File: src/rtl/serial_subtractor_if.sv
// serial_subtractor_if: start/busy/done handshake and operand/result bus for serial_subtractor
// Signals: start, a, b, bin driven by the master; busy, done, diff, bout, ovf driven by the slave.
// Modports: master (requester), slave (subtractor).
interface serial_subtractor_if #(
    parameter int WIDTH = 8
);
    logic             start;
    logic [WIDTH-1:0] a;
    logic [WIDTH-1:0] b;
    logic             bin;
    logic             busy;
    logic             done;
    logic [WIDTH-1:0] diff;
    logic             bout;
    logic             ovf;
    modport master (output start, a, b, bin, input busy, done, diff, bout, ovf);
    modport slave  (input start, a, b, bin, output busy, done, diff, bout, ovf);
endinterface

File: src/rtl/serial_subtractor.sv
// serial_subtractor: digit-serial a - b - bin over WIDTH bits, DIGIT bits per clock
// Ports: clk (rising edge), rst_n (async active-low), bus (serial_subtractor_if.slave):
//   start/a/b/bin in, busy/done/diff/bout/ovf out. done pulses one cycle; diff/bout/ovf
//   hold until the next completion.
module serial_subtractor #(
    parameter int WIDTH = 8,
    parameter int DIGIT = 1
) (
    input logic                  clk,
    input logic                  rst_n,
    serial_subtractor_if.slave   bus
);
    localparam int N  = WIDTH / DIGIT;
    localparam int CW = (N > 1) ? $clog2(N) : 1;
    if (WIDTH < 1 || DIGIT < 1 || WIDTH % DIGIT != 0) begin : g_bad
        $error("serial_subtractor: WIDTH must be a positive multiple of DIGIT");
    end
    typedef enum logic {IDLE, RUN} state_t;
    state_t           state_q;
    logic [WIDTH-1:0] a_q, b_q, r_q, diff_q;
    logic             brw_q, busy_q, done_q, bout_q, ovf_q;
    logic [CW-1:0]    cnt_q;
    logic [DIGIT:0]   s;
    logic [WIDTH+DIGIT-1:0] rs;
    logic [WIDTH-1:0] r_d;
    logic             msb_bin_d;
    always_comb begin
        s  = {1'b0, a_q[DIGIT-1:0]} - {1'b0, b_q[DIGIT-1:0]} - {{DIGIT{1'b0}}, brw_q};
        // New digit enters at the MSB end; the concat keeps WIDTH==DIGIT legal.
        rs = {s[DIGIT-1:0], r_q};
        r_d = rs[WIDTH+DIGIT-1:DIGIT];
        // Borrow into the top bit of the digit, recovered from d = a ^ b ^ borrow_in.
        msb_bin_d = s[DIGIT-1] ^ a_q[DIGIT-1] ^ b_q[DIGIT-1];
    end
    always_ff @(posedge clk or negedge rst_n) begin
        if (!rst_n) begin
            state_q <= IDLE;
            a_q     <= '0;
            b_q     <= '0;
            r_q     <= '0;
            diff_q  <= '0;
            brw_q   <= 1'b0;
            busy_q  <= 1'b0;
            done_q  <= 1'b0;
            bout_q  <= 1'b0;
            ovf_q   <= 1'b0;
            cnt_q   <= '0;
        end else begin
            done_q <= 1'b0;
            if (state_q == IDLE) begin
                if (bus.start) begin
                    a_q     <= bus.a;
                    b_q     <= bus.b;
                    brw_q   <= bus.bin;
                    cnt_q   <= '0;
                    busy_q  <= 1'b1;
                    state_q <= RUN;
                end
            end else begin
                a_q   <= a_q >> DIGIT;
                b_q   <= b_q >> DIGIT;
                r_q   <= r_d;
                brw_q <= s[DIGIT];
                cnt_q <= cnt_q + CW'(1);
                if (cnt_q == CW'(N - 1)) begin
                    diff_q  <= r_d;
                    bout_q  <= s[DIGIT];
                    ovf_q   <= msb_bin_d ^ s[DIGIT];
                    busy_q  <= 1'b0;
                    done_q  <= 1'b1;
                    state_q <= IDLE;
                end
            end
        end
    end
    assign bus.busy = busy_q;
    assign bus.done = done_q;
    assign bus.diff = diff_q;
    assign bus.bout = bout_q;
    assign bus.ovf  = ovf_q;
endmodule
File: src/flat_wrapper.sv
// flat-port wrapper written by rule: the top's interface ports become plain ports
module serial_subtractor_flat 
#(
    parameter int WIDTH = 8,
    parameter int DIGIT = 1
)
  (clk, rst_n, bus_start, bus_a, bus_b, bus_bin, bus_busy, bus_done, bus_diff, bus_bout, bus_ovf);
  serial_subtractor_if #(.WIDTH(WIDTH)) bus_i ();
  input logic clk;
  input logic rst_n;
  input wire logic [$bits(bus_i.start)-1:0] bus_start;
  input wire logic [$bits(bus_i.a)-1:0] bus_a;
  input wire logic [$bits(bus_i.b)-1:0] bus_b;
  input wire logic [$bits(bus_i.bin)-1:0] bus_bin;
  output wire logic [$bits(bus_i.busy)-1:0] bus_busy;
  output wire logic [$bits(bus_i.done)-1:0] bus_done;
  output wire logic [$bits(bus_i.diff)-1:0] bus_diff;
  output wire logic [$bits(bus_i.bout)-1:0] bus_bout;
  output wire logic [$bits(bus_i.ovf)-1:0] bus_ovf;
  assign bus_i.start = bus_start;
  assign bus_i.a = bus_a;
  assign bus_i.b = bus_b;
  assign bus_i.bin = bus_bin;
  assign bus_busy = bus_i.busy;
  assign bus_done = bus_i.done;
  assign bus_diff = bus_i.diff;
  assign bus_bout = bus_i.bout;
  assign bus_ovf = bus_i.ovf;
  serial_subtractor #(.WIDTH(WIDTH), .DIGIT(DIGIT)) u_core (.clk(clk), .rst_n(rst_n), .bus(bus_i));
endmodule
File: config.mk
export PLATFORM = asap7
export DESIGN_NAME = serial_subtractor_flat
export DESIGN_NICKNAME = d
export VERILOG_FILES = /design/src/rtl/serial_subtractor_if.sv /design/src/rtl/serial_subtractor.sv /design/src/flat_wrapper.sv
export SDC_FILE = /design/constraint.sdc
export NUM_CORES = 1
export LEC_CHECK = 0
export BUFFER_PORTS_ARGS = -buffer_cell BUFx2_ASAP7_75t_R
export CAP_MARGIN = 40
export CORE_ASPECT_RATIO = 0.75
export CORE_MARGIN = 1
export CORE_UTILIZATION = 50
export CORNER = TC
export DETAILED_ROUTE_END_ITERATION = 6
export PLACE_DENSITY = 0.76
export REMOVE_ABC_BUFFERS = 1
export SLEW_MARGIN = 15
export SYNTH_ARGS = -nofsm -noshare
export SYNTH_HDL_FRONTEND = slang
export SYNTH_SLANG_ARGS = --single-unit
File: constraint.sdc
# times in ps, capacitances in fF
create_clock -name clk -period 210 [get_ports clk]
set_input_delay 31.5 -clock clk [delete_from_list [all_inputs] [get_ports clk]]
set_output_delay 31.5 -clock clk [all_outputs]
set_load 0.5 [all_outputs]
# Word-level counts from Yosys, hierarchy flattened
# Index checks and enable logic that the tools add are counted.
[word_totals] regBits=41 in_bits=20 out_inout_bits=12 elab_cells=38
[classes] addsub=3 n_eq_ne=2 mux=16 n_bitwise=3 reduce_logical=3
[op_table] operator="2-to-1 mux 8 bit" count=4
[op_table] operator="2-to-1 mux 1 bit" count=10
[op_table] operator="2-to-1 mux 3 bit" count=2
[op_table] operator="AND reduction 2 bit" count=2
[op_table] operator="adder 3 x 1 -> 3 bit (second input constant)" count=1
[op_table] operator="equality test 3 bit (second input constant)" count=1
[op_table] operator="bitwise XOR 1 bit" count=3
[op_table] operator="!= test 2 bit (second input constant)" count=1
[op_table] operator="nonzero test 2 bit" count=1
[op_table] operator="subtractor 1 x 1 -> 2 bit" count=1
[op_table] operator="subtractor 2 x 1 -> 2 bit" count=1

# Logic depth before layout (Yosys ltp)
[depth] ltp_word=5 mapped_depth=5 ltp_nobuf=5

# Worst setup path before layout
# OpenSTA, ideal clock, no wires.
[synth_path] kind="register to register" from="register u_core.brw_q" to="register u_core.ovf_q, in the netlist u_core.bus.ovf" setup_ps=18.8 t_arrival_ps=195.0 t_required_ps=191.2 slack_ps=-3.8 path_stages_with_launch=6 n_path_buf=0 synth_period_minus_slack_ps=213.8 cell_sequence="DFFASRHQNx1 INVx1 FAx1 XOR2x2 OR2x2 OA21x2"
[synth_between] elab_chain_cells=4
[synth_lines] element="start: declaration" line_no="serial_subtractor.sv:21" text="logic brw_q, busy_q, done_q, bout_q, ovf_q;"
[synth_lines] element="start signal: assignment" line_no="serial_subtractor.sv:54" text="brw_q <= bus.bin;"
[synth_lines] element="start signal: assignment" line_no="serial_subtractor.sv:63" text="brw_q <= s[DIGIT];"
[synth_lines] element="subtractor 2 x 1 -> 2 bit *" line_no="serial_subtractor.sv:28" text="s = {1'b0, a_q[DIGIT-1:0]} - {1'b0, b_q[DIGIT-1:0]} - {{DIGIT{1'b0}}, brw_q};"
[synth_lines] element="bitwise XOR 1 bit (2 in a row)" line_no="serial_subtractor.sv:33" text="msb_bin_d = s[DIGIT-1] ^ a_q[DIGIT-1] ^ b_q[DIGIT-1];"
[synth_lines] element="bitwise XOR 1 bit *" line_no="serial_subtractor.sv:68" text="ovf_q <= msb_bin_d ^ s[DIGIT];"
[synth_lines] element="end signal: assignment" line_no="serial_subtractor.sv:68"
[synth_lines] element="end: declaration" line_no="serial_subtractor.sv:21"
# Every way passes the cells marked *; elsewhere a longest branch is shown, timed or not.
# A chain may end at the register's enable or synchronous reset.

# Worst setup path in the final report
# Ends and elaborated chain as after synthesis.

==> reports/metrics.cfg <==
[floorplanning]
core_area_um2 = 52.98
die_x_um = 10.57
rows = 23
die-area_um2 = 89.03
ioPinCount = 32
dieHeight_um = 8.425
initial_core_util_pct = 51.95

[placement]
port_buffers = 31
place_ws_ps = 9.262
place.gp.congestion = 0.5086
hpwl_um = 322.5

[global_route]
grt_overflow = 0
grt_usage_pct = 6.889
grt_use_m4_pct = 2.922
grt_pass1_vias = 1764
grt_max_degree = 41
grt_use_m3_pct = 12.52
grt.busiest_layer = M2
grt_first_pass_wirelength_um = 779
grt_use_m2_pct = 16.20

[logic_synthesis]
syn_inst = 170
synth_top_area_share_pct = 55.08
synth_area_per_cell_um2 = 0.1619
synth_seq_cells = 40
seq_area_frac_synth_pct = 55.08
ys_warn_count = 1
yosys.cell_types.count = 25
synth_area_um2 = 27.53
synth_top_cell_by_area = DFFASRHQNx1
synth_area_leaders = DFFASRHQNx1 55%, AOI21x1 11%, OA211x2 6.4%, NAND2x1 6.0%, AND2x2 4.4%

[sta]
hold_ws_ps = 1.960
fin_ws_ps = 3.407
tightestPinTransition_ps = 179.1
drv_slew = 0
finalCritPeriodShare_pct = 98.38
finalCriticalPeriod_ps = 206.6
max_freq_mhz = 4840
finalSetupViolCount = 0
timing_hold_violations_final = 0
maxSlewHeadroom_pct = 44.02
skew_ps = 5.777
finalSetupTns_ps = 0

[clock_network]
clock_path_buffers = 2
cts_buffers = 5
ctsRootBufferMaster = BUFx2
clk_latency_ps = 55
h-tree-depth = 2
cts_tree = built
clk_transition_reported_paths_ps = 38
cts_setup_buffers = 0
cts_num_sinks = 40

[power_and_ir_drop]
power_mw = 1.087
pwr-share-comb_pct = 46.3
p_sw_mw = 0.3810
vdd_drop_max_mv = 11.99
switching_share_pct = 35.06
p_clk_share_pct = 11.6
pwr-share-seq_pct = 42.0
power.density_mw_per_mm2 = 31380
intPower_mw = 0.7055
p_leak_nw = 22.78

[detailed_routing]
wl_per_cell_um = 1.455
drc = 0
wl_m3_um = 200
drt_iter0_drc = 54
via_count = 1823
dr_wl_m4_um = 42
wl_um = 441
drt-pass1-iter-count = 4
drtAntennaViolNets = 0
wl_m2_um = 184
vias_per_cell = 6.017

[setup_path]
end_kind = flop
crit_chain = INVx2, FAx1, XOR2x2, OR2x2, OA21x2
crit_family = flip-flops
cp-start-kind = flop
ff2ff_path_depth = 5
cp.required_ps = 251
path_class = flop to flop
crit_cells = 5
cpPeakStageDelay_ps = 72
r2r-start = u_core.brw_q$_DFFE_PN0P_
cp.arrival_ps = 247
timing.critical_path.buf_inv = 1
crit_slowest_cell = DFFASRHQNx1
cp-startpoint = u_core.brw_q$_DFFE_PN0P_
worst-path-max-fanout = 2

[job]
cap_viol_max_count = 0

[run_status]
outcome = finished clean

[cells_and_area]
drive_above_1_share_pct = 40.47
num_antenna_cells = 0
syn_to_final_growth_pct = 25.79
finalNetCount = 277
fill_cells = 297

[worst_hold_path]
hp-class = input pin to async pin

[logic make-up after synthesis]
kind of cell | share of synthesized area [%]
flip-flops | 55.08
buffers and inverters | 6.038
AND/OR/NAND/NOR | 13.72
AO/OA/AOI/OAI | 23.09
XOR/XNOR | 1.165
adder cells (fa/ha/maj) | 0.7415
other | 0.1589
[worst register-to-register path, stage by stage, from the launching register on]
cell and delay [ps]:
DFFASRHQNx1 72, INVx2 16, FAx1 27, XOR2x2 41
OR2x2 17, OA21x2 20
[routing by layer]
metal	vias to the layer above	part of all wire [%]
M1	686	-
M2	1031	42
M3	90	45
M4	16	9.5
M5	0	2.9
M6	0	0
M7	-	0
[sequential cells by signal, indices dropped and copies added (netlist names)]
| register | flops |
|---|---|
| u_core.r_q | 7 |
| u_core.cnt_q | 3 |
| u_core.b_q | 8 |
| u_core.a_q | 8 |
| u_core.bus.diff | 8 |
| u_core.bus.done | 1 |
| u_core.bus.busy | 1 |
| u_core.state_q | 1 |
| u_core.bus.ovf | 1 |
| u_core.bus.bout | 1 |
| u_core.brw_q | 1 |
[synthesized netlist by cell type (all sizes together)]
cell type	number
OA21	6
INV	19
OR3	2
NAND2	19
OR4	1
OA211	15
AO22	1
AND3	1
AND2	14
TIEHI	1
OR2	4
OAI21	1
AOI21	25
DFFASRHQN	40
AO21	4
XNOR2	1
BUF	10
AO31	2
FA	1
NOR2	2
XOR2	1
[through the flow]
stage | cell area [um^2] | util [%] | std cells
floorplan | 28.42 | - | 199
global placement | 33.74 | 63.68 | 293
detailed placement | 33.74 | 63.68 | 293
CTS | 34.54 | 65.19 | 302
global route | 34.63 | 65.35 | 303
finish | 34.63 | 65.35 | 303
[cell usage in the layout, fill, tap and decap left out, drive strengths merged]
cell / netlist / layout
TIEHI: 1 / 40
AND3: 1 / 1
XOR2: 1 / 1
NAND2: 19 / 19
OAI21: 1 / 1
OA211: 15 / 15
NOR2: 2 / 2
AOI21: 25 / 25
XNOR2: 1 / 1
INV: 19 / 21
FA: 1 / 1
AO31: 2 / 2
AO21: 4 / 4
OA21: 6 / 6
BUF: 10 / 56
AND2: 14 / 14
AO22: 1 / 1
OR3: 2 / 2
OR2: 4 / 4
DFFASRHQN: 40 / 40
OR4: 1 / 1
[path summary, 6_finish.rpt]
path                       slack, ps                          end
max                                3   u_core.bus.ovf$_DFFE_PN0P_
min                                2    u_core.b_q[4]$_DFFE_PN0P_
max reg2reg                        3   u_core.bus.ovf$_DFFE_PN0P_
min reg2reg                       52    u_core.r_q[2]$_DFFE_PN0P_
max in group asynchronous        166  u_core.cnt_q[1]$_DFFE_PN0P_
min in group clk                  10     u_core.brw_q$_DFFE_PN0P_
[area by class of cell]
| class | instances | area [um^2] | share of cell area [%] |
|---|---|---|---|
| Clock buffer | 6 | 0.5686 | 1.642 |
| Clock inverter | 2 | 0.1604 | 0.4632 |
| Inverter | 19 | 0.8602 | 2.484 |
| Multi-Input combinational cell | 100 | 10.66 | 30.78 |
| Sequential cell | 40 | 15.16 | 43.79 |
| Tap cell | 46 | 1.341 | 3.874 |
| Tie cell | 40 | 1.750 | 5.053 |
| Timing Repair Buffer | 50 | 4.126 | 11.92 |
[power by group through the flow]
stage	clock network, mW	registers, mW	logic, mW
final	0.126	0.457	0.503
after global routing	0.135	0.464	0.531
after CTS	0.128	0.456	0.508
after detailed placement	0	0.465	0.507
after global placement	0	0.464	0.499
after floorplan	0	0.481	0.340
[timing repair]
| action | CTS | global route |
|---|---|---|
| setup endpoints to repair | 0 | 1 |
| hold endpoints to repair | 1 | 1 |
| hold buffers | 1 | 1 |
| gates resized for setup | 0 | 1 |
Note: power is estimated with default switching activity, not from simulation.
